This run uses the ASAP7 PDK with modified .lib files. The gates' delay, capacitance and power values were changed, so the results differ from those of the original ASAP7. The other PDK files (.lef, .gds, wire RC) are unchanged.

<file path="src/rtl/mem_writeback_pkg.sv">
`default_nettype none
// ============================================================================
// Module      : mem_writeback_pkg
// Description : Shared access-size and FSM state encodings for the MEM/WB stage.
// Revision    : 1.0 - initial release
// ============================================================================
package mem_writeback_pkg;

    localparam logic [1:0] SZ_NONE   = 2'b00;
    localparam logic [1:0] WORD      = 2'b01;
    localparam logic [1:0] HALFWORD  = 2'b10;
    localparam logic [1:0] BYTE      = 2'b11;

    localparam logic [0:0] MW_IDLE   = 1'b0;
    localparam logic [0:0] MW_ACCESS = 1'b1;

endpackage
`default_nettype wire

</file>
<file path="src/rtl/mem_writeback_load_aligner.sv">
`default_nettype none
// ============================================================================
// Module      : load_aligner
// Description : Selects the addressed big-endian lane and sign-extends it.
// Revision    : 1.0 - initial release
// ============================================================================
module load_aligner
    import mem_writeback_pkg::*;
(
    input  logic [31:0] rdata_in,
    input  logic [1:0]  size_in,
    input  logic [1:0]  offset_in,
    output logic [31:0] data_out
);

    logic [7:0]  w_byte;
    logic [15:0] w_half;

    always_comb begin
        w_byte   = 8'h00;
        w_half   = 16'h0000;
        data_out = rdata_in;
        case (offset_in)
            2'd0:    w_byte = rdata_in[31:24];
            2'd1:    w_byte = rdata_in[23:16];
            2'd2:    w_byte = rdata_in[15:8];
            default: w_byte = rdata_in[7:0];
        endcase
        w_half = offset_in[1] ? rdata_in[15:0] : rdata_in[31:16];
        case (size_in)
            BYTE:     data_out = {{24{w_byte[7]}}, w_byte};
            HALFWORD: data_out = {{16{w_half[15]}}, w_half};
            default:  data_out = rdata_in;
        endcase
    end

endmodule
`default_nettype wire

</file>
<file path="src/rtl/mem_writeback.sv">
`default_nettype none
// ============================================================================
// Module      : mem_writeback
// Description : MEM/WB pipeline stage: req/ack data-memory access and
//               registered register-file write port.
// Revision    : 1.0 - initial release
// ============================================================================
module mem_writeback
    import mem_writeback_pkg::*;
#(
    parameter int ADDR_W = 32
) (
    input  logic              clk_in,
    input  logic              rst_in,
    input  logic              EXMEM_valid_in,
    input  logic [31:0]       EXMEM_alu_result_in,
    input  logic [31:0]       EXMEM_b_in,
    input  logic [4:0]        EXMEM_reg_write_address_in,
    input  logic [1:0]        EXMEM_ctrl_mem_read_in,
    input  logic [1:0]        EXMEM_ctrl_mem_write_in,
    input  logic              EXMEM_ctrl_reg_write_in,
    input  logic              EXMEM_ctrl_mem_to_reg_in,
    output logic              stall_out,
    output logic              dmem_req_out,
    output logic              dmem_we_out,
    output logic [ADDR_W-1:0] dmem_addr_out,
    output logic [31:0]       dmem_wdata_out,
    output logic [3:0]        dmem_be_out,
    input  logic              dmem_ack_in,
    input  logic [31:0]       dmem_rdata_in,
    output logic [4:0]        WB_reg_write_address_out,
    output logic [31:0]       WB_reg_write_data_out,
    output logic              WB_ctrl_reg_write_out,
    output logic              misalign_out
);

    logic [0:0]  r_state, w_state_next;
    logic [1:0]  r_size, r_offset;
    logic [4:0]  r_dest;
    logic        r_reg_write, r_mem_to_reg;
    logic [31:0] r_alu;

    logic        w_is_write, w_mem_op, w_misaligned, w_start;
    logic [1:0]  w_size, w_offset;
    logic [3:0]  w_be;
    logic [31:0] w_wdata, w_load_data;

    // A nonzero store size wins over a simultaneous load size.
    assign w_is_write = (EXMEM_ctrl_mem_write_in != SZ_NONE);
    assign w_size     = w_is_write ? EXMEM_ctrl_mem_write_in : EXMEM_ctrl_mem_read_in;
    assign w_mem_op   = EXMEM_valid_in && (w_size != SZ_NONE);
    assign w_offset   = EXMEM_alu_result_in[1:0];
    assign w_misaligned = ((w_size == WORD) && (w_offset != 2'b00)) ||
                          ((w_size == HALFWORD) && w_offset[0]);
    assign w_start    = (r_state == MW_IDLE) && w_mem_op && !w_misaligned;

    assign stall_out  = w_start || ((r_state == MW_ACCESS) && !dmem_ack_in);

    always_comb begin
        w_be    = 4'b1111;
        w_wdata = EXMEM_b_in;
        case (w_size)
            BYTE: begin
                w_be    = 4'b1000 >> w_offset;
                w_wdata = {4{EXMEM_b_in[7:0]}};
            end
            HALFWORD: begin
                w_be    = w_offset[1] ? 4'b0011 : 4'b1100;
                w_wdata = {2{EXMEM_b_in[15:0]}};
            end
            default: ;
        endcase
    end

    always_comb begin
        w_state_next = r_state;
        case (r_state)
            MW_IDLE:   if (w_start) w_state_next = MW_ACCESS;
            default:   if (dmem_ack_in) w_state_next = MW_IDLE;
        endcase
    end

    always_ff @(posedge clk_in or posedge rst_in) begin
        if (rst_in) r_state <= MW_IDLE;
        else        r_state <= w_state_next;
    end

    load_aligner u_load_aligner (
        .rdata_in  (dmem_rdata_in),
        .size_in   (r_size),
        .offset_in (r_offset),
        .data_out  (w_load_data)
    );

    always_ff @(posedge clk_in or posedge rst_in) begin
        if (rst_in) begin
            dmem_req_out             <= 1'b0;
            dmem_we_out              <= 1'b0;
            dmem_addr_out            <= '0;
            dmem_wdata_out           <= 32'h0;
            dmem_be_out              <= 4'h0;
            WB_reg_write_address_out <= 5'd0;
            WB_reg_write_data_out    <= 32'h0;
            WB_ctrl_reg_write_out    <= 1'b0;
            misalign_out             <= 1'b0;
            r_size                   <= SZ_NONE;
            r_offset                 <= 2'b00;
            r_dest                   <= 5'd0;
            r_reg_write              <= 1'b0;
            r_mem_to_reg             <= 1'b0;
            r_alu                    <= 32'h0;
        end else if (r_state == MW_IDLE) begin
            misalign_out <= w_mem_op && w_misaligned;
            if (w_start) begin
                dmem_req_out          <= 1'b1;
                dmem_we_out           <= w_is_write;
                dmem_addr_out         <= {EXMEM_alu_result_in[ADDR_W-1:2], 2'b00};
                dmem_wdata_out        <= w_wdata;
                dmem_be_out           <= w_be;
                r_size                <= w_size;
                r_offset              <= w_offset;
                r_dest                <= EXMEM_reg_write_address_in;
                r_reg_write           <= EXMEM_ctrl_reg_write_in;
                r_mem_to_reg          <= EXMEM_ctrl_mem_to_reg_in;
                r_alu                 <= EXMEM_alu_result_in;
                WB_ctrl_reg_write_out <= 1'b0;
            end else begin
                WB_reg_write_address_out <= EXMEM_reg_write_address_in;
                WB_reg_write_data_out    <= EXMEM_alu_result_in;
                WB_ctrl_reg_write_out    <= EXMEM_valid_in && !w_mem_op &&
                                            EXMEM_ctrl_reg_write_in &&
                                            (EXMEM_reg_write_address_in != 5'd0);
            end
        end else begin
            misalign_out <= 1'b0;
            if (dmem_ack_in) begin
                dmem_req_out             <= 1'b0;
                WB_reg_write_address_out <= r_dest;
                WB_reg_write_data_out    <= r_mem_to_reg ? w_load_data : r_alu;
                WB_ctrl_reg_write_out    <= !dmem_we_out && r_reg_write && (r_dest != 5'd0);
            end else begin
                WB_ctrl_reg_write_out    <= 1'b0;
            end
        end
    end

endmodule
`default_nettype wire
</file>
<file path="config.mk">
export PLATFORM = asap7
export DESIGN_NAME = mem_writeback
export DESIGN_NICKNAME = d
export VERILOG_FILES = /design/src/rtl/mem_writeback_pkg.sv /design/src/rtl/mem_writeback_load_aligner.sv /design/src/rtl/mem_writeback.sv
export SDC_FILE = /design/constraint.sdc
export NUM_CORES = 1
export LEC_CHECK = 0
export BUFFER_PORTS_ARGS = -buffer_cell BUFx2_ASAP7_75t_R
export CAP_MARGIN = 20
export CORE_MARGIN = 2
export CORE_UTILIZATION = 50
export CORNER = TC
export CTS_CLUSTER_SIZE = 20
export DETAILED_ROUTE_END_ITERATION = 10
export HOLD_SLACK_MARGIN = 8.0
export PLACE_DENSITY = 0.87
export SLEW_MARGIN = 25
export SYNTH_ARGS = -nofsm -noshare
export SYNTH_HDL_FRONTEND = slang
export SYNTH_SLANG_ARGS = --single-unit
export TC_NLDM_LIB_FILES = /design/modified/asap7sc7p5t_AO_RVT_TT_nldm_211120.lib /design/modified/asap7sc7p5t_INVBUF_RVT_TT_nldm_220122.lib /design/modified/asap7sc7p5t_OA_RVT_TT_nldm_211120.lib /design/modified/asap7sc7p5t_SIMPLE_RVT_TT_nldm_211120.lib /design/modified/asap7sc7p5t_SEQ_RVT_TT_nldm_220123.lib
</file>
<file path="constraint.sdc">
# times in ps, capacitances in fF
create_clock -name clk_in -period 705 [get_ports clk_in]
set_clock_uncertainty 10 [all_clocks]
set_input_delay 141 -clock clk_in [delete_from_list [all_inputs] [get_ports clk_in]]
set_output_delay 141 -clock clk_in [all_outputs]
set_load 5 [all_outputs]
</file>
<file path="asap7_excerpts/config.mk">
# Excerpt of asap7/config.mk
# The design's config.mk overrides what is set with ?=.
export DONT_USE_CELLS          = *x1p*_ASAP7* *xp*_ASAP7*
export DONT_USE_CELLS          += SDF* ICG*
export IO_PLACER_H             ?= M4
export IO_PLACER_V             ?= M5
export MIN_ROUTING_LAYER       ?= M2
export MIN_CLK_ROUTING_LAYER   ?= M4
export MAX_ROUTING_LAYER       ?= M7
</file>
<file path="asap7_excerpts/tech.lef">
# Excerpt of asap7/lef/asap7_tech_1x_201209.lef
LAYER M2
  TYPE ROUTING ;
  DIRECTION HORIZONTAL ;
  WIDTH 0.018 ;
  PITCH 0.045 0.036 ;
END M2
LAYER M3
  TYPE ROUTING ;
  DIRECTION VERTICAL ;
  PITCH 0.036 ;
  WIDTH 0.018 ;
END M3
LAYER M4
  TYPE ROUTING ;
  DIRECTION HORIZONTAL ;
  PITCH 0.048 ;
  WIDTH 0.024 ;
END M4
LAYER M5
  TYPE ROUTING ;
  DIRECTION VERTICAL ;
  PITCH 0.048 ;
  WIDTH 0.024 ;
END M5
LAYER M6
  TYPE ROUTING ;
  DIRECTION HORIZONTAL ;
  PITCH 0.064 ;
  WIDTH 0.032 ;
END M6
LAYER M7
  TYPE ROUTING ;
  DIRECTION VERTICAL ;
  PITCH 0.064 ;
  WIDTH 0.032 ;
  TYPE ROUTING ;
  DIRECTION VERTICAL ;
END M7
# Excerpt of asap7/lef/asap7sc7p5t_28_R_1x_220121a.lef
SITE asap7sc7p5t
  CLASS CORE ;
  SIZE 0.054 BY 0.270 ;
END asap7sc7p5t
</file>
<file path="asap7_excerpts/setRC.tcl">
# Excerpt of asap7/setRC.tcl
# Resistance in kohm and capacitance in fF, per um of wire. Final timing uses extracted values instead.
set_layer_rc -layer M2 -resistance 4.62311E-02 -capacitance 1.84542E-01
set_layer_rc -layer M3 -resistance 3.63251E-02 -capacitance 1.53955E-01
set_layer_rc -layer M4 -resistance 2.03083E-02 -capacitance 1.89434E-01
set_layer_rc -layer M5 -resistance 1.93005E-02 -capacitance 1.71593E-01
set_layer_rc -layer M6 -resistance 1.18619E-02 -capacitance 1.76146E-01
set_layer_rc -layer M7 -resistance 1.25311E-02 -capacitance 1.47030E-01
set_wire_rc -signal -resistance 3.23151E-02 -capacitance 1.73323E-01
set_wire_rc -clock -resistance 5.13971E-02 -capacitance 1.44549E-01
</file>
<file path="asap7_excerpts/modified/cells.lib">
/* modified .lib: these are not the original PDK's values */
/* Excerpt of the modified library that the flow read. Cells: for some kinds of gate, the type with
   the most total area after synthesis of the first run. It also covers part of the worst setup path
   after synthesis of the first run. Some of that path's arcs have their delay table, with only the
   index points near the path's slews and loads. Where several tables fit an arc's edges, the
   slowest sets its delay; tables that set no delay on this path are left out. Further tables are
   examples, with their first few index points only. All files have the units and conditions of the
   first. Everything else is left out. */
/* /design/modified/asap7sc7p5t_AO_RVT_TT_nldm_211120.lib (modified) */
library (asap7sc7p5t_AO_RVT_TT_nldm_211120) {
  delay_model : table_lookup;
  capacitive_load_unit (1,ff);
  leakage_power_unit : "1pW";
  time_unit : "1ps";
  voltage_unit : "1V";
  nom_voltage : 0.7;
  lu_table_template (delay_template_7x7_x1) {
    variable_1 : input_net_transition;
    variable_2 : total_output_net_capacitance;
  }
  power_lut_template (power_template_7x7_x1) {
    variable_1 : input_transition_time;
    variable_2 : total_output_net_capacitance;
  }
  cell (AO21x1_ASAP7_75t_R) {
    area : 0.08748;
    leakage_power () {
      value : 217.186;
    }
    pin (Y) {
      direction : output;
      function : "(A1 * A2) + (B)";
      internal_power () {
        related_pin : "B";
        when : "(!A1 * !A2)";
        rise_power (power_template_7x7_x1) {
          index_1 ("5, 10, 20");
          index_2 ("0.72, 1.44");
          values ( \
            "0.102083, 0.106177", \
            "0.0978811, 0.101744", \
            "0.0937644, 0.0970203" \
          );
        }
      }
    }
    pin (A1) {
      direction : input;
      capacitance : 0.650549;
    }
    pin (A2) {
      direction : input;
      capacitance : 0.666923;
    }
    pin (B) {
      direction : input;
      capacitance : 0.667762;
    }
  }
  cell (AO22x1_ASAP7_75t_R) {
    area : 0.13122;
    pin (Y) {
      direction : output;
      function : "(A1 * A2) + (B1 * B2)";
      timing () {
        related_pin : "B2";
        timing_sense : positive_unate;
        timing_type : combinational;
        when : "(!A1 * A2 * B1)";
        cell_rise (delay_template_7x7_x1) {
          index_1 ("20, 40, 80");
          index_2 ("0.72, 1.44");
          values ( \
            "21.8476, 24.9686", \
            "26.3068, 29.5101", \
            "32.3039, 35.5955" \
          );
        }
      }
    }
    pin (A1) {
      direction : input;
      capacitance : 0.436745;
    }
    pin (A2) {
      direction : input;
      capacitance : 0.478034;
    }
    pin (B1) {
      direction : input;
      capacitance : 0.46441;
    }
    pin (B2) {
      direction : input;
      capacitance : 0.495427;
    }
  }
  cell (AOI211x1_ASAP7_75t_R) {
    area : 0.17496;
    pin (Y) {
      direction : output;
      function : "(!A1 * !B * !C) + (!A2 * !B * !C)";
      timing () {
        related_pin : "B";
        timing_sense : negative_unate;
        timing_type : combinational;
        when : "(!A1 * A2 * !C)";
        cell_rise (delay_template_7x7_x1) {
          index_1 ("5, 10, 20, 40");
          index_2 ("1.44, 2.88, 5.76");
          values ( \
            "14.9621, 22.2562, 36.7625", \
            "16.0725, 23.3999, 37.9334", \
            "18.2782, 25.6053, 40.1225", \
            "22.0697, 30.0073, 44.6066" \
          );
        }
      }
    }
    pin (A1) {
      direction : input;
      capacitance : 0.960982;
    }
    pin (A2) {
      direction : input;
      capacitance : 1.05892;
    }
    pin (B) {
      direction : input;
      capacitance : 1.03039;
    }
    pin (C) {
      direction : input;
      capacitance : 1.1281;
    }
  }
}
/* /design/modified/asap7sc7p5t_INVBUF_RVT_TT_nldm_220122.lib (modified) */
library (asap7sc7p5t_INVBUF_RVT_TT_nldm_211120) {
  lu_table_template (delay_template_7x7_x1) {
    variable_1 : input_net_transition;
    variable_2 : total_output_net_capacitance;
  }
  cell (BUFx2_ASAP7_75t_R) {
    area : 0.0729;
    leakage_power () {
      value : 171.897;
    }
    pin (Y) {
      direction : output;
      function : "A";
      timing () {
        related_pin : "A";
        timing_sense : positive_unate;
        timing_type : combinational;
        cell_rise (delay_template_7x7_x1) {
          index_1 ("10, 20");
          index_2 ("1.44, 2.88");
          values ( \
            "12.6886, 14.8896", \
            "14.8792, 17.0951" \
          );
        }
        cell_fall (delay_template_7x7_x1) {
          index_1 ("5, 10");
          index_2 ("5.76, 11.52");
          values ( \
            "17.9429, 24.4273", \
            "19.087, 25.5718" \
          );
        }
      }
    }
    pin (A) {
      direction : input;
      capacitance : 0.544965;
    }
  }
  cell (BUFx3_ASAP7_75t_R) {
    area : 0.08748;
    pin (Y) {
      direction : output;
      function : "A";
      timing () {
        related_pin : "A";
        timing_sense : positive_unate;
        timing_type : combinational;
        cell_rise (delay_template_7x7_x1) {
          index_1 ("5, 10, 20, 40");
          index_2 ("5.76, 11.52");
          values ( \
            "14.7161, 19.9929", \
            "15.8936, 21.1764", \
            "18.0639, 23.29", \
            "21.6608, 26.9528" \
          );
        }
      }
    }
    pin (A) {
      direction : input;
      capacitance : 0.642182;
    }
  }
  cell (INVx1_ASAP7_75t_R) {
    area : 0.04374;
    leakage_power () {
      value : 50.1356;
    }
    pin (Y) {
      direction : output;
      function : "!A";
      timing () {
        related_pin : "A";
        timing_sense : negative_unate;
        timing_type : combinational;
        cell_rise (delay_template_7x7_x1) {
          index_1 ("5, 10");
          index_2 ("0.72, 1.44");
          values ( \
            "6.28551, 8.95554", \
            "7.91642, 10.5705" \
          );
        }
      }
    }
    pin (A) {
      direction : input;
      capacitance : 0.849301;
    }
  }
}
/* /design/modified/asap7sc7p5t_OA_RVT_TT_nldm_211120.lib (modified) */
library (asap7sc7p5t_OA_RVT_TT_nldm_211120) {
  lu_table_template (delay_template_7x7_x1) {
    variable_1 : input_net_transition;
    variable_2 : total_output_net_capacitance;
  }
  power_lut_template (power_template_7x7_x1) {
    variable_1 : input_transition_time;
    variable_2 : total_output_net_capacitance;
  }
  cell (OA211x2_ASAP7_75t_R) {
    area : 0.11664;
    pin (Y) {
      direction : output;
      function : "(A1 * B * C) + (A2 * B * C)";
      timing () {
        related_pin : "B";
        timing_sense : positive_unate;
        timing_type : combinational;
        when : "(A1 * A2 * C)";
        cell_fall (delay_template_7x7_x1) {
          index_1 ("5, 10, 20");
          index_2 ("1.44, 2.88");
          values ( \
            "22.1067, 24.6324", \
            "23.2063, 25.7532", \
            "25.2856, 27.8202" \
          );
        }
      }
    }
    pin (A1) {
      direction : input;
      capacitance : 0.473449;
    }
    pin (A2) {
      direction : input;
      capacitance : 0.501401;
    }
    pin (B) {
      direction : input;
      capacitance : 0.381998;
    }
    pin (C) {
      direction : input;
      capacitance : 0.39232;
    }
  }
  cell (OA21x2_ASAP7_75t_R) {
    area : 0.10206;
    leakage_power () {
      value : 213.386;
    }
    pin (Y) {
      direction : output;
      function : "(A1 * B) + (A2 * B)";
      internal_power () {
        related_pin : "B";
        when : "(!A1 * A2)";
        rise_power (power_template_7x7_x1) {
          index_1 ("5, 10, 20");
          index_2 ("1.44, 2.88, 5.76");
          values ( \
            "0.284909, 0.298677, 0.312646", \
            "0.278835, 0.292188, 0.306514", \
            "0.271971, 0.278153, 0.293712" \
          );
        }
      }
    }
    pin (A1) {
      direction : input;
      capacitance : 0.538043;
    }
    pin (A2) {
      direction : input;
      capacitance : 0.567344;
    }
    pin (B) {
      direction : input;
      capacitance : 0.555474;
    }
  }
}
/* /design/modified/asap7sc7p5t_SIMPLE_RVT_TT_nldm_211120.lib (modified) */
library (asap7sc7p5t_SIMPLE_RVT_TT_nldm_211120) {
  lu_table_template (delay_template_7x7_x1) {
    variable_1 : input_net_transition;
    variable_2 : total_output_net_capacitance;
  }
  cell (AND2x2_ASAP7_75t_R) {
    area : 0.08748;
    leakage_power () {
      value : 172.254;
    }
    pin (Y) {
      direction : output;
      function : "(A * B)";
      timing () {
        related_pin : "A";
        timing_sense : positive_unate;
        timing_type : combinational;
        cell_rise (delay_template_7x7_x1) {
          index_1 ("5, 10, 20");
          index_2 ("1.44, 2.88, 5.76");
          values ( \
            "15.8935, 18.8242, 23.9161", \
            "16.8842, 19.8061, 24.9176", \
            "18.7724, 21.6893, 26.7878" \
          );
        }
      }
    }
    pin (A) {
      direction : input;
      capacitance : 0.45916;
    }
    pin (B) {
      direction : input;
      capacitance : 0.500006;
    }
  }
  cell (NAND2x1_ASAP7_75t_R) {
    area : 0.08748;
    leakage_power () {
      value : 104.008;
    }
    pin (Y) {
      direction : output;
      function : "(!A) + (!B)";
      timing () {
        related_pin : "A";
        timing_sense : negative_unate;
        timing_type : combinational;
        cell_rise (delay_template_7x7_x1) {
          index_1 ("5, 10, 20");
          index_2 ("0.72, 1.44");
          values ( \
            "7.1602, 9.2055", \
            "8.34382, 10.4563", \
            "10.868, 12.9406" \
          );
        }
      }
    }
    pin (A) {
      direction : input;
      capacitance : 1.109;
    }
    pin (B) {
      direction : input;
      capacitance : 1.10917;
    }
  }
  cell (NOR2x1_ASAP7_75t_R) {
    area : 0.08748;
    leakage_power () {
      value : 124.735;
    }
    pin (Y) {
      direction : output;
      function : "(!A * !B)";
      timing () {
        related_pin : "A";
        timing_sense : negative_unate;
        timing_type : combinational;
        cell_rise (delay_template_7x7_x1) {
          index_1 ("5, 10, 20");
          index_2 ("0.72, 1.44");
          values ( \
            "5.98252, 7.79102", \
            "6.95173, 8.77451", \
            "8.49057, 10.5189" \
          );
        }
      }
    }
    pin (A) {
      direction : input;
      capacitance : 1.05143;
    }
    pin (B) {
      direction : input;
      capacitance : 1.06804;
    }
  }
  cell (OR3x1_ASAP7_75t_R) {
    area : 0.08748;
    leakage_power () {
      value : 132.374;
    }
    pin (Y) {
      direction : output;
      function : "(A) + (B) + (C)";
      timing () {
        related_pin : "A";
        timing_sense : positive_unate;
        timing_type : combinational;
        cell_rise (delay_template_7x7_x1) {
          index_1 ("5, 10");
          index_2 ("0.72, 1.44, 2.88");
          values ( \
            "12.2403, 15.0558, 20.4062", \
            "13.782, 16.5921, 21.951" \
          );
        }
      }
    }
    pin (A) {
      direction : input;
      capacitance : 0.597424;
    }
    pin (B) {
      direction : input;
      capacitance : 0.558593;
    }
    pin (C) {
      direction : input;
      capacitance : 0.558881;
    }
  }
  cell (TIEHIx1_ASAP7_75t_R) {
    area : 0.04374;
    leakage_power () {
      value : 1.21003;
    }
    pin (H) {
      direction : output;
      function : "1";
    }
  }
  cell (XNOR2x2_ASAP7_75t_R) {
    area : 0.16038;
    leakage_power () {
      value : 342.979;
    }
    pin (Y) {
      direction : output;
      function : "(A * B) + (!A * !B)";
      timing () {
        related_pin : "A";
        timing_sense : positive_unate;
        timing_type : combinational;
        when : "B";
        cell_rise (delay_template_7x7_x1) {
          index_1 ("5, 10, 20");
          index_2 ("1.44, 2.88");
          values ( \
            "13.8533, 16.1913", \
            "14.5838, 16.9214", \
            "16.006, 18.3359" \
          );
        }
      }
    }
    pin (A) {
      direction : input;
      capacitance : 0.924022;
    }
    pin (B) {
      direction : input;
      capacitance : 0.893331;
    }
  }
}
/* /design/modified/asap7sc7p5t_SEQ_RVT_TT_nldm_220123.lib (modified) */
library (asap7sc7p5t_SEQ_RVT_TT_nldm_220123) {
  lu_table_template (delay_template_7x7) {
    variable_1 : input_net_transition;
    variable_2 : total_output_net_capacitance;
  }
  power_lut_template (passive_power_template_7x1) {
    variable_1 : input_transition_time;
  }
  cell (DFFASRHQNx1_ASAP7_75t_R) {
    area : 0.37908;
    leakage_power () {
      value : 259.7;
    }
    pin (QN) {
      direction : output;
      function : "IQN";
      timing () {
        related_pin : "CLK";
        timing_sense : non_unate;
        timing_type : rising_edge;
        cell_rise (delay_template_7x7) {
          index_1 ("5, 10");
          index_2 ("0.72, 1.44, 2.88");
          values ( \
            "31.2845, 34.4483, 39.651", \
            "32.3365, 35.4993, 40.7055" \
          );
        }
      }
    }
    pin (CLK) {
      direction : input;
      capacitance : 0.523076;
      internal_power () {
        when : "(!D * !RESETN * !SETN * !QN)";
        rise_power (passive_power_template_7x1) {
          index_1 ("5, 10, 20");
          values ( \
            "0.451254, 0.446343, 0.438095" \
          );
        }
      }
    }
    pin (D) {
      direction : input;
      capacitance : 0.634697;
    }
    pin (RESETN) {
      direction : input;
      capacitance : 0.835963;
    }
    pin (SETN) {
      direction : input;
      capacitance : 1.21978;
    }
    ff (IQN,IQNN) {
      clear : "!SETN";
      clocked_on : "CLK";
      next_state : "!D";
      preset : "!RESETN";
    }
  }
}
</file>
The following results are with the modified .lib, not the original.
After elaboration in Yosys (flattened, before gate mapping):

Cells that the tools add are included.

* bits in registers: 151
* input port bits: 111
* logic and storage cells: 79

* equality and inequality tests: 9
* shift-type cells: 1
* muxes and demuxes: 24
* bitwise gates (word level): 1
* reduce and logical (&&, ||, !) cells: 28

Operators by type and width (count)
* $mux 32: 4
* $pmux 32 s2: 2
* $pmux 8 s3: 1
* $mux 16: 1
* $mux 5: 3
* $logic_and 1x1->1: 12
* $eq 2x2->1 const B: 5
* $mux 1: 10
* $reduce_bool 5->1: 2
* $pmux 4 s2: 1
* $reduce_bool 2->1: 4
* $reduce_and 2->1: 3
* $eq 2x1->1 const B: 2
* $logic_not 1->1: 4
* $mux 4: 1
* $ne 2x2->1 const B: 2
* $shr 4x2->4 const A: 1
* $logic_not 2->1: 1
* $logic_or 1x1->1: 2
* $mux 2: 1
* $not 1->1: 1

Longest topological paths before layout:

Gate-level depths: netlist of the first run.

* depth in word-level cells: 10
* gate-level depth with buffers: 10
* mapped depth without buffers: 6

Hierarchy:

A second synthesis of the first run with hierarchy kept.

* cell total of the unflattened synthesis: 849
* area total of the unflattened synthesis: 111.231 um^2

By module, submodules not included
* mem_writeback: times used 1, cells each 736, area an instance 99.217 um^2, sequential area each 45.111 um^2
* load_aligner: times used 1, cells each 113, area an instance 12.014 um^2, sequential area each 0.000 um^2

Worst setup path before layout of the first run:

No wires, ideal clock.

* path kind: input -> output
* from: input EXMEM_alu_result_in[0]
* to: output stall_out
* arrival: 303.3 ps
* required time: 554.0 ps
* slack: 250.7 ps
* stages: 7
* path through: BUFx2 -> OA211x2 -> AOI211x1 -> AO22x1 -> BUFx2 -> BUFx3 -> BUFx3

* word-level cells in the longest chain between the ends: 6
* elaborated cells between the ends (all ways): 7
* classes of those cells: reduce/logical (7)

Ends and longest elaborated chain
* start, declared: line mem_writeback.sv:16 `input logic [31:0] EXMEM_alu_result_in,`
* $reduce_bool 2->1: line mem_writeback.sv:53 `assign w_misaligned = ((w_size == WORD) && (w_offset != 2'b00)) ||`
* $logic_and 1x1->1: line mem_writeback.sv:53
* $logic_or 1x1->1 (*): line mem_writeback.sv:53
* $logic_not 1->1 (*): line mem_writeback.sv:55 `assign w_start = (r_state == MW_IDLE) && w_mem_op && !w_misaligned;`
* $logic_and 1x1->1 (*): line mem_writeback.sv:55
* $logic_or 1x1->1 (*): line mem_writeback.sv:57 `assign stall_out = w_start || ((r_state == MW_ACCESS) && !dmem_ack_in);`
* end, declared: line mem_writeback.sv:23 `output logic stall_out,`

Every way passes the cells marked *; elsewhere a longest branch is shown, timed or not.

Worst setup path after layout of the first run:

* from: input EXMEM_ctrl_mem_write_in[0]
* to: output stall_out

* word-level cells in the longest chain between the ends: 8
* elaborated cells between the ends (all ways): 13
* classes of those cells: eq/ne (2); mux (1); reduce/logical (10)

Ends and longest elaborated chain
* start, declared: line mem_writeback.sv:20 `input logic [1:0] EXMEM_ctrl_mem_write_in,`
* $reduce_bool 2->1: line mem_writeback.sv:49 `assign w_is_write = (EXMEM_ctrl_mem_write_in != SZ_NONE);`
* $mux 2 (*): line mem_writeback.sv:50 `assign w_size = w_is_write ? EXMEM_ctrl_mem_write_in : EXMEM_ctrl_mem_read_in;`
* $eq 2x1->1 or $eq 2x2->1 (tied branches): line mem_writeback.sv:53, mem_writeback.sv:54
* $logic_and 1x1->1 (on tied branches): line mem_writeback.sv:53, mem_writeback.sv:54
* $logic_or 1x1->1: line mem_writeback.sv:53
* $logic_not 1->1: line mem_writeback.sv:55
* $logic_and 1x1->1 (*): line mem_writeback.sv:55
* $logic_or 1x1->1 (*): line mem_writeback.sv:57

Marks and branches as above.

Use of the excerpt's cells after synthesis of the first run:

Cells by type
* DFFASRHQNx1: count 119, total area 45.111 um^2
* OA21x2: count 116, total area 11.839 um^2
* AO21x1: count 114, total area 9.973 um^2
* BUFx2: count 85, total area 6.196 um^2
* INVx1: count 117, total area 5.118 um^2
* AND2x2: count 56, total area 4.899 um^2
* NAND2x1: count 47, total area 4.112 um^2
* OR3x1: count 17, total area 1.487 um^2
* AOI211x1: count 8, total area 1.400 um^2
* AO22x1: count 10, total area 1.312 um^2
* OA211x2: count 11, total area 1.283 um^2
* BUFx3: count 7, total area 0.612 um^2
* XNOR2x2: count 1, total area 0.160 um^2
* NOR2x1: count 1, total area 0.087 um^2
* TIEHIx1: count 1, total area 0.044 um^2
* other types (15): count 99, total area 12.101 um^2
* all cells: count 809, total area 105.734 um^2

Slew, load and delay along the worst setup path after synthesis of the first run:

No wires, ideal clock.

* path kind: input -> output
* input arrival: 141.0 ps

Arc by arc
* BUFx2: arc A->Y, edges fall->fall, slew at the input 0.0 ps, fanout 8, output load 5.87 fF, arc delay 16.9 ps, output arrival 157.9 ps
* OA211x2: arc B->Y, edges fall->fall, slew at the input 16.1 ps, fanout 2, output load 1.59 fF, arc delay 24.7 ps, output arrival 182.7 ps
* AOI211x1: arc B->Y, edges fall->rise, slew at the input 10.1 ps, fanout 9, output load 5.37 fF, arc delay 36.0 ps, output arrival 218.7 ps
* AO22x1: arc B2->Y, edges rise->rise, slew at the input 66.7 ps, fanout 1, output load 0.54 fF, arc delay 29.5 ps, output arrival 248.2 ps
* BUFx2: arc A->Y, edges rise->rise, slew at the input 11.0 ps, fanout 3, output load 1.83 fF, arc delay 13.5 ps, output arrival 261.7 ps
* BUFx3: arc A->Y, edges rise->rise, slew at the input 8.3 ps, fanout 10, output load 9.65 fF, arc delay 19.1 ps, output arrival 280.7 ps
* BUFx3: arc A->Y, edges rise->rise, slew at the input 21.6 ps, fanout 11, output load 10.41 fF, arc delay 22.6 ps, output arrival 303.3 ps

* arrival: 303.3 ps
* required time: 554.0 ps
* slack: 250.7 ps

The following results are with the modified .lib, not the original.
==> metrics.md, run 1 <==
| Metric | Value |
|---|---|
| Biggest regs | WB_reg_write_data_out: 32 flops, dmem_wdata_out: 32 flops, r_alu: 31 flops |
| Number of sinks on the clock net | 119 |
| Number of gates resized after cts | 0 |
| TritonCTS clock tree | done |
| Clk network pwr share | 25.0% |
| ANT nets after route | 0 |
| Final critical-path setup slack | 179 ps |
| Power density of the placed cells | 10900 nW/um^2 |
| Data required time at the worst endpoint | between 500 and 600 ps |
| Portion of the post-synthesis area used by sequential elements | between 40% and 50% |
| Setup TNS | 0 ps |
| Layout Nets | 1193 |
| Routed WL per cell | 2.35 um |
| Pin count of the biggest net entering global routing | 120 |
| Type of the setup path with the least slack | primary input to primary output |
| Slew Viols, Final | 33 |
| Total cell area at the placement stage | 124 sq um |
| Worst IR Drop VDD | 3.12 mV |
| Synth Register Bits | between 100 and 150 |
| Library cell used as clock root buffer | BUFx4_ASAP7_75t_R |
| Height of the die | 18.5 um |
| Total vias in the final route | approximately 8500 |
| Effective utilization at floorplan | 51.1% |
| Max-capacitance violation count | 0 |
| Result of the run | finished, violations left |
| Nature of the critical path startpoint | primary input |
| Worst slew margin relative to its limit | -6.49% |
| Worst hold path class | flop to flop |
| Fraction of final layout cells with drive strength greater than 1 | 41.6% |
| CP Capture Type | primary output |
| Post-route core utilization | 62.6% |
| LEAKAGE | 108 nW |
| Max Buffers Root-to-Sink | 2 |
| Buffers added on ports | 218 |
| Most common cell after layout, fill and taps aside | BUFx2_ASAP7_75t_R |
| Synthesis Warnings | 1 |
| Syn avg cell area | between 0.1 and 0.15 sq um |
| Maximum clock frequency | 1900 MHz |
| Cell count after placement | 1169 |
| DRC | 0 |
| DPL Wire Length | 2110 um |
| Global router's overall resource usage | around 9.7% |
| Global-route congestion overflow total | 0 |
| Largest driver fanout on the critical path | 21 |
| Commonest cells after routing, fill and taps aside | 219 x BUFx2_ASAP7_75t_R, 119 x DFFASRHQNx1_ASAP7_75t_R, 119 x TIEHIx1_ASAP7_75t_R, 116 x INVx1_ASAP7_75t_R, 116 x OA21x2_ASAP7_75t_R |
| Overall routed net length | approximately 2800 um |
| Clock Latency Late Sink | 55 ps |
| Count of pins on the block boundary | 221 |
| Cell breakdown of the critical path | BUFx2 > INVx2 > AOI21x1 > AOI211x1 > AO22x2 > BUFx2 |
| Cell variety after synth | 30 |
| Average vias per placed instance | 7.09 |
| Arrival @ worst endpoint | roughly 370 ps |
| Number of CTS-inserted buffers | 17 |
| Period utilization | around 75% |
| Switching part of the total | 29.9% |
| Tmin final | 526 ps |
| Number of instances in the synthesized netlist | 809 |
| Layout filler cell count | 1095 |
| Worst R2R Setup Slack | between 300 and 400 ps |
| Total of hold buffers inserted after clock tree synthesis | 0 |
| Synthesized area | 106 sq um |
| Max H-tree Level | 4 |
| Worst Setup Slack post-DPL | 186 ps |
| Violated checks | max-slew violations |
| Die Span X | 18.5 um |
| Final setup viols | 0 |
| Worst-path clk slew | 10 ps |
| Most frequent cell on the critical path | BUFx2_ASAP7_75t_R |
| Relative area change from synthesis to final layout | 22.7% |
| RSZ-0062 raised after global routing | false |
| Power share of the sequential group | between 30% and 40% |
| Detailed Route Iter0 Violations | 278 |
| Share of total power in combinational logic | 38.6% |
| Largest incremental delay on the critical path | between 50 and 60 ps |
| Slowest cell on crit path | AOI21x1_ASAP7_75t_R |
| Post-route cell area | ~130 sq um |
| Internal power consumption | 0.988 mW |
| Number of buffer and inverter stages on the critical path | 3 |
| Net switching power | 0.421 mW |
| Via count of the first global-routing pass | about 7800 |
| Post-route non-filler standard cell count | 1201 |
| Placeable core area | 207 sq um |
| Final hold viol count | 0 |
| First-pass GRT wire length | 4230 um |
| Measured slew at the worst slew-check pin | 341 ps |
| DIE AREA | 344 sq um |
| Detailed-router iteration count before antenna repair | 4 |
| Cell row count | 53 |
| Family with the most delay on the worst path | compound AO/OA/AOI/OAI gates |
| Antenna diodes | 0 |
| Gp weighted congestion | 0.582 |
| Post-CTS Repair Setup Buffers | 0 |
## worst reg2reg max path: cells and delay by family (launching register included)
| kind | cells | stage delay, ps |
|---|---|---|
| flip-flops | 1 | 60 |
| buffers and inverters | 1 | 33 |
| AND/OR/NAND/NOR | 2 | 78 |
| AO/OA/AOI/OAI | 3 | 108 |
## per-layer routing
metal	track usage, %	wire length (um)	vias up
M1	-	-	3117
M2	19.7	914	4543
M3	18.1	1270	740
M4	6.80	506	112
M5	3.01	134	0
M6	0	0	0
M7	0	0	-
## synthesized netlist by cell type, drive strengths merged
cell	instances	area, sq um
INV	120	5.31
DFFASRHQN	119	45.1
OA21	116	11.8
AO21	114	9.97
BUF	92	6.81
AND2	56	4.90
NAND2	47	4.11
AOI21	44	5.13
AO221	17	2.48
OR3	17	1.49
AND3	12	1.05
OA211	11	1.28
AO22	10	1.31
AOI211	8	1.40
AOI22	7	1.02
AO32	4	0.467
OA222	4	0.700
AND5	2	0.233
AO211	1	0.233
AO31	1	0.233
NOR2	1	0.0875
OAI21	1	0.117
OR2	1	0.0875
OR5	1	0.117
TIEHI	1	0.0437
TIELO	1	0.0437
XNOR2	1	0.160
## area by class of cell
class                           count  area (sq um)  area share (%)
Clock buffer                       24          5.16            3.98
Clock inverter                      8         0.554           0.427
Inverter                          120          5.34            4.11
Multi-Input combinational cell    476          48.4            37.3
Sequential cell                   119          45.1            34.8
Tap cell                          106          3.09            2.38
Tie cell                          121          5.29            4.08
Timing Repair Buffer              227          16.7            12.9
## through the flow
step | hold slack [ps] | power, mW
6_report | 27.8 | 1.41
5_1_grt | 29.2 | 1.44
4_1_cts | 27.9 | 1.41
3_5_place_dp | 28.0 | 1.06
3_3_place_gp | 27.7 | 1.06
2_1_floorplan | 26.7 | 0.954
## cells by family after synthesis
group	count (synthesis)	share of synthesized area, %
AOI/OAI and AO/OA	338	34.2
DFF	119	42.7
and+or+nand+nor	137	11.4
xor gates and xnor gates	1	0.152
buffers and inverters	212	11.5
other	2	0.0827
## worst paths after layout
kind	from	end	cells past startpoint
setup / recovery	EXMEM_ctrl_mem_write_in[0]	stall_out	6
hold reg to reg	WB_reg_write_data_out[4]	WB_reg_write_data_out[4]	1
hold / removal	WB_reg_write_data_out[4]	WB_reg_write_data_out[4]	1
setup reg to reg	r_size[0]	WB_reg_write_data_out[5]	6
min in group asynchronous	rst_in	dmem_wdata_out[21]	3
max in group asynchronous	rst_in	r_dest[4]	3
## power groups by stage
| stage | clock [mW] | combinational (mW) | sequential (mW) |
|---|---|---|---|
| CTS | 0.353 | 0.546 | 0.513 |
| global placement | 0 | 0.541 | 0.516 |
| floorplan | 0 | 0.449 | 0.505 |
| detailed placement | 0 | 0.544 | 0.518 |
| global route | 0.360 | 0.563 | 0.516 |
| finish | 0.352 | 0.544 | 0.513 |
Note: power is estimated with default switching activity, not from simulation.
==> run 2, diff against run 1 <==
Settings changed: ABC_AREA from default to 1, PLACE_DENSITY 0.87 to 0.86.
Clock period 705 ps to 519 ps, I/O delays scaled along.
The following results are with the modified .lib, not the original.
==> metrics.md, run 2 <==
| Metric | Value |
|---|---|
| Arrival @ worst endpoint | 254 ps |
| Worst R2R Setup Slack | 251 ps |
| Number of gates resized after cts | 0 |
| Average vias per placed instance | 6.43 |
| Simple-gate share of the synthesized area | ~28% |
| Syn avg cell area | ~0.12 sq um |
| Nature of the critical path startpoint | primary input |
| Cell row count | 56 |
| Final critical-path setup slack | 151 ps |
| Detailed Route Iter0 Violations | between 200 and 250 |
| Cell variety after synth | 28 |
| Top cells by area in the synthesized netlist | DFFASRHQNx1_ASAP7_75t_R 38%, NAND2x1_ASAP7_75t_R 10%, NOR2x1_ASAP7_75t_R 8.7% |
| Post-route core utilization | between 60% and 70% |
| Post-CTS Repair Setup Buffers | 0 |
| Setup TNS | 0 ps |
| Slew Viols, Final | 0 |
| Gp weighted congestion | 0.571 |
| Post-route non-filler standard cell count | 1367 |
| DIE AREA | ~370 sq um |
| Dominant register cell in the synthesized netlist | DFFASRHQNx1_ASAP7_75t_R |
| Power density of the placed cells | 14500 nW/um^2 |
| Library cell used as clock root buffer | BUFx4_ASAP7_75t_R |
| Data required time at the worst endpoint | 405 ps |
| Commonest cells after routing, fill and taps aside | 220 x BUFx2_ASAP7_75t_R, 179 x INVx1_ASAP7_75t_R, 141 x NAND2x1_ASAP7_75t_R, 119 x DFFASRHQNx1_ASAP7_75t_R, 119 x TIEHIx1_ASAP7_75t_R |
| Maximum clock frequency | 2720 MHz |
| Overall routed net length | 2820 um |
| Worst IR Drop VDD | 4.68 mV |
| Global-route congestion overflow total | 0 |
| Total of hold buffers inserted after clock tree synthesis | 0 |
| Final setup viols | 0 |
| Worst Setup Slack post-DPL | around 130 ps |
| Routed WL per cell | 2.06 um |
| Area fraction in compound gates after synthesis | 20.8% |
| Synth Register Bits | 119 |
| Largest driver fanout on the critical path | 17 |
| Share of the synthesized area in the top cell type | about two fifths |
| ANT nets after route | 0 |
| Max-capacitance violation count | 0 |
| Post-synthesis cell type with the largest combined area | DFFASRHQNx1_ASAP7_75t_R |
| Number of instances in the synthesized netlist | between 900 and 1000 |
| Count of pins on the block boundary | 221 |
| Total length of routed M4 wires | approximately 310 um |
| CP Capture Type | primary output |
| Result of the run | finished, final reports clean |
| Cell count after placement | 1337 |
| Die Span X | 19.3 um |
| Wire length on M3 | 1260 um |
| Max Buffers Root-to-Sink | 2 |
| Final hold viol count | 0 |
| DRT M2 WL | 997 um |
| Biggest regs | WB_reg_write_data_out: 32 flops, dmem_wdata_out: 32 flops, r_alu: 31 flops |
| Pin count of the biggest net entering global routing | 116 |
| Largest family of logic cells by synthesized area | simple AND/OR/NAND/NOR gates |
| Number of CTS-inserted buffers | 17 |
| DPL Wire Length | about 2100 um |
| Via count of the first global-routing pass | 8035 |
| Layout Nets | 1355 |
| DRC | 0 |
| Xor and xnor area share after synthesis | less than 1% |
| Total vias in the final route | 8785 |
| Relative area change from synthesis to final layout | 19.6% |
| Worst slew margin relative to its limit | around 24% |
| Final Total Pwr | between 2 and 2.5 mW |
| Most common cell after layout, fill and taps aside | BUFx2_ASAP7_75t_R |
| TritonCTS clock tree | done |
| First-pass GRT wire length | 4270 um |
| Layout filler cell count | 1299 |
| Synthesis Warnings | 1 |
| Fraction of registers with async set or reset after synthesis | 100% |
| Global router's overall resource usage | 8.98% |
| Clock Latency Late Sink | 54 ps |
| Tmin final | 368 ps |
| Leading cell type by number of instances after synthesis | INVx1_ASAP7_75t_R |
| LEAKAGE | roughly 110 nW |
| Height of the die | 19.3 um |
| Period utilization | 70.9% |
| Portion of the post-synthesis area used by sequential elements | a little under two fifths |
| Placeable core area | ~230 sq um |
| Fraction of final layout cells with drive strength greater than 1 | 30.0% |
| Measured slew at the worst slew-check pin | between 200 and 250 ps |
| Type of the setup path with the least slack | primary input to primary output |
| Buffers added on ports | 218 |
| RSZ-0062 raised after global routing | false |
| Effective utilization at floorplan | 51.0% |
| Number of sinks on the clock net | 119 |
| Synthesized area | 118 sq um |
| Area share of fa/ha/maj cells after synthesis | 0% |
| Antenna diodes | 0 |
| Max H-tree Level | 4 |
| Commonest cells in the netlist | 181 x INVx1_ASAP7_75t_R, 141 x NAND2x1_ASAP7_75t_R, 119 x DFFASRHQNx1_ASAP7_75t_R |
| Detailed-router iteration count before antenna repair | 4 |
| Worst hold path class | flop to flop |
| Worst-path clk slew | 10 ps |
==> run 2: cell types whose count changed in the layout (fill, tap and decap cells not counted), moves of 36 or more <==
cell | before | now
AOI21x1_ASAP7_75t_R | 44 | 0
NOR2x1_ASAP7_75t_R | 1 | 117
OA21x2_ASAP7_75t_R | 116 | 80
NAND3x1_ASAP7_75t_R | 0 | 39
INVx1_ASAP7_75t_R | 116 | 179
NAND2x1_ASAP7_75t_R | 47 | 141
OAI21x1_ASAP7_75t_R | 1 | 58
==> run 2: final timing paths <==
check | cells after the start | end | start
min in group asynchronous | 2 | r_alu[13] | rst_in
hold reg to reg | 1 | dmem_we_out | dmem_we_out
setup / recovery | 8 | stall_out | EXMEM_ctrl_mem_read_in[1]
max in group asynchronous | 3 | WB_reg_write_data_out[5] | rst_in
setup reg to reg | 7 | WB_reg_write_data_out[5] | r_state
hold / removal | 1 | dmem_we_out | dmem_we_out
==> run 2: metrics by stage <==
stage	hold WS, ps	area [sq um]
after floorplan	23.4	123
final	25.4	141
after CTS	25.2	141
after detailed placement	25.3	136
after global placement	25.3	136
after global routing	26.8	141
==> run 2: worst max-delay path: stages <==
cell and delay, ps:
BUFx2_ASAP7_75t_R 9, INVx1_ASAP7_75t_R 7, OAI21x1_ASAP7_75t_R 39, NOR2x1_ASAP7_75t_R 19, NOR2x1_ASAP7_75t_R 10, OAI21x1_ASAP7_75t_R 27, NAND2x2_ASAP7_75t_R 15, BUFx2_ASAP7_75t_R 19
==> run 2: layout make-up <==
type                    count  area, sq um  share of cell area, %
repair buffers            225         16.7                   11.8
clock inverters             6        0.394                  0.279
clock buffers              24         4.71                   3.34
well taps                 112         3.27                   2.32
flip-flops and latches    119         45.1                   32.0
multi-input cells         574         57.2                   40.6
inverters                 186         8.27                   5.87
tie cells                 121         5.29                   3.76
==> run 2: cell families (layout without fill, tap and decap cells) <==
| group | count (synthesis) | after routing |
|---|---|---|
| AO/OA/AOI/OAI | 237 | 237 |
| AND/OR/NAND/NOR | 336 | 336 |
| XOR/XNOR | 1 | 1 |
| buffers and inverters | 273 | 441 |
| flip-flops | 119 | 119 |
| other | 2 | 121 |
==> run 2: power breakdown <==
part	internal (mW)	switching (mW)	total (mW)
Combinational	0.409	0.486	0.896
Clock	0.310	0.126	0.435
Sequential	0.642	0.0682	0.711
==> run 2: metal layers <==
metal  vias up  global-route usage, %  part of all wire (%)
M7           -                      0                     0
M6           0                      0                     0
M5           0                   4.75                   8.8
M4         162                   3.18                    11
M3         580                   16.6                    45
M2        4663                   19.9                    35
M1        3380                      -                     -
==> run 3, diff against run 2 <==
Settings changed: ABC_AREA 1 to 0, PLACE_DENSITY 0.86 to 0.87.
Clock period 519 ps to 345 ps, I/O delays scaled along.
The following results are with the modified .lib, not the original.
==> metrics.md, run 3 (synthesis gave the netlist of run 1 again) <==
| Metric | Value |
|---|---|
| Count of pins on the block boundary | 221 |
| Gp weighted congestion | 0.596 |
| Slowest cell on crit path | AO21x1_ASAP7_75t_R |
| Switching part of the total | between 30% and 40% |
| Largest incremental delay on the critical path | around 64 ps |
| Final hold viol count | 0 |
| Worst slew margin relative to its limit | approximately a third |
| Cell breakdown of the critical path | INVx3 > NAND2x1 > AO21x1 > OR3x1 > AO221x1 > AOI22x1 |
| Number of sinks on the clock net | approximately 120 |
| DRT M2 WL | 932 um |
| Slew Viols, Final | 0 |
| Average vias per placed instance | approximately 7.1 |
| ANT nets after route | 0 |
| DIE AREA | 344 sq um |
| Setup TNS | 0 ps |
| Via count of the first global-routing pass | between 7000 and 8000 |
| Result of the run | finished, final reports clean |
| Wire length on M3 | 1360 um |
| Placeable core area | 207 sq um |
| Buffers added on ports | 218 |
| Biggest regs | WB_reg_write_data_out: 32 flops, dmem_wdata_out: 32 flops, r_alu: 31 flops |
| Library cell used as clock root buffer | BUFx4_ASAP7_75t_R |
| Max-capacitance violation count | 0 |
| Internal power consumption | 1.97 mW |
| Total cell area at the placement stage | 125 sq um |
| DPL Wire Length | 2200 um |
| Worst-path clk slew | 10 ps |
| Power density of the placed cells | 21700 nW/um^2 |
| CP Capture Type | flop |
| Most common cell after layout, fill and taps aside | BUFx2_ASAP7_75t_R |
| RSZ-0062 raised after global routing | false |
| Tmin final | 303 ps |
| Height of the die | 18.5 um |
| First-pass GRT wire length | 4350 um |
| Final setup viols | 0 |
| Cell count after placement | 1178 |
| Fraction of final layout cells with drive strength greater than 1 | 42.1% |
| Data required time at the worst endpoint | between 300 and 400 ps |
| Antenna diodes | 0 |
| Routed WL per cell | 2.40 um |
| Worst R2R Setup Slack | between 40 and 50 ps |
| Post-route core utilization | 62.9% |
| Worst IR Drop VDD | around 6.5 mV |
| Layout filler cell count | 1125 |
| Share of total power in combinational logic | about 40% |
| Post-route non-filler standard cell count | 1209 |
| Worst hold path class | primary input to flop |
| Net switching power | 0.854 mW |
| Layout Nets | 1202 |
| Number of CTS-inserted buffers | 17 |
| Measured slew at the worst slew-check pin | 218 ps |
| Global-route congestion overflow total | 0 |
| Relative area change from synthesis to final layout | 23.1% |
| Commonest cells after routing, fill and taps aside | 221 x BUFx2_ASAP7_75t_R, 119 x DFFASRHQNx1_ASAP7_75t_R, 119 x TIEHIx1_ASAP7_75t_R, 116 x INVx1_ASAP7_75t_R, 116 x OA21x2_ASAP7_75t_R |
| Clk network pwr share | 23.0% |
| Total vias in the final route | 8562 |
| Arrival @ worst endpoint | 330 ps |
| Pin count of the biggest net entering global routing | 82 |
| Total of hold buffers inserted after clock tree synthesis | 0 |
| Power share of the sequential group | 36.8% |
| Number of cells on the worst reg-to-reg path | 6 |
| Cell row count | 53 |
| Number of gates resized after cts | 0 |
| Worst setup startpoint | r_size[0] |
| Post-CTS Repair Setup Buffers | 0 |
| LEAKAGE | 109 nW |
| Endpoint of the lowest-slack register-to-register path | WB_reg_write_data_out[0] |
| Total length of routed M4 wires | 488 um |
| Type of the setup path with the least slack | flop to flop |
| Detailed Route Iter0 Violations | 265 |
| Maximum clock frequency | 3300 MHz |
| Global router's overall resource usage | 9.99% |
| Destination of the critical timing path | WB_reg_write_data_out[0] |
| Max H-tree Level | 4 |
| Max Buffers Root-to-Sink | 2 |
| Period utilization | approximately 90% |
| Largest driver fanout on the critical path | 14 |
| Post-route cell area | 130 sq um |
| Nature of the critical path startpoint | flop |
| Die Span X | 18.5 um |
| Effective utilization at floorplan | 51.1% |
| DRC | 0 |
| Clock Latency Late Sink | 54 ps |
| Reg-to-reg critical path startpoint | r_size[0] |
| Overall routed net length | 2900 um |
| Detailed-router iteration count before antenna repair | 4 |
| TritonCTS clock tree | done |
## run 3: worst max-delay path: cells and delay by family (launching register included)
family | cells | cell delay [ps]
simple gates | 2 | 72
buf+inv | 1 | 33
compound gates | 3 | 108
flops | 1 | 59
## run 3: layer usage
metal / track usage [%] / up-vias / share of wire, %
M2: 20.2 / 4587 / 32
M4: 6.60 / 110 / 17
M7: 0 / - / 0
M3: 19.7 / 731 / 47
M5: 2.61 / 0 / 3.8
M6: 0 / 0 / 0
M1: - / 3134 / -
## run 3: how the worst min path moves through the flow
stage / cells past startpoint / to / slack [ps] / start
6_report: 2 / r_alu[28] / 22 / EXMEM_alu_result_in[28]
5_1_grt: 2 / r_mem_to_reg / 18 / EXMEM_ctrl_mem_to_reg_in
4_1_cts: 2 / r_reg_write / 20 / EXMEM_ctrl_reg_write_in
3_5_place_dp: 1 / WB_reg_write_data_out[4] / 28 / WB_reg_write_data_out[4]
3_3_place_gp: 1 / WB_reg_write_data_out[4] / 28 / WB_reg_write_data_out[4]
2_1_floorplan: 1 / WB_reg_write_data_out[0] / 27 / WB_reg_write_data_out[0]
## run 3: power groups by stage
| stage | combinational [mW] | clock (mW) | sequential [mW] |
|---|---|---|---|
| after floorplan | 0.917 | 0 | 1.03 |
| after global placement | 1.13 | 0 | 1.05 |
| after detailed placement | 1.13 | 0 | 1.05 |
| after CTS | 1.14 | 0.652 | 1.04 |
| after global routing | 1.17 | 0.665 | 1.05 |
| final | 1.14 | 0.649 | 1.04 |
## run 3: per-stage QoR
step / total power, mW / hold WS (ps) / worst slack [ps]
floorplan: 1.95 / 26.7 / 34.7
global placement: 2.17 / 27.9 / 58.0
detailed placement: 2.18 / 28.1 / 51.8
CTS: 2.83 / 20.2 / 46.5
global route: 2.89 / 18.3 / 36.0
finish: 2.82 / 21.6 / 41.9
## run 3: layout make-up
type | count | area, sq um | area share, %
multi-input combinational | 476 | 48.4 | 37.2
sequential | 119 | 45.1 | 34.6
timing repair buffer | 236 | 17.8 | 13.7
inverter | 120 | 5.34 | 4.10
tie | 121 | 5.29 | 4.06
clock buffer | 24 | 4.67 | 3.58
tap | 106 | 3.09 | 2.37
clock inverter | 7 | 0.437 | 0.336
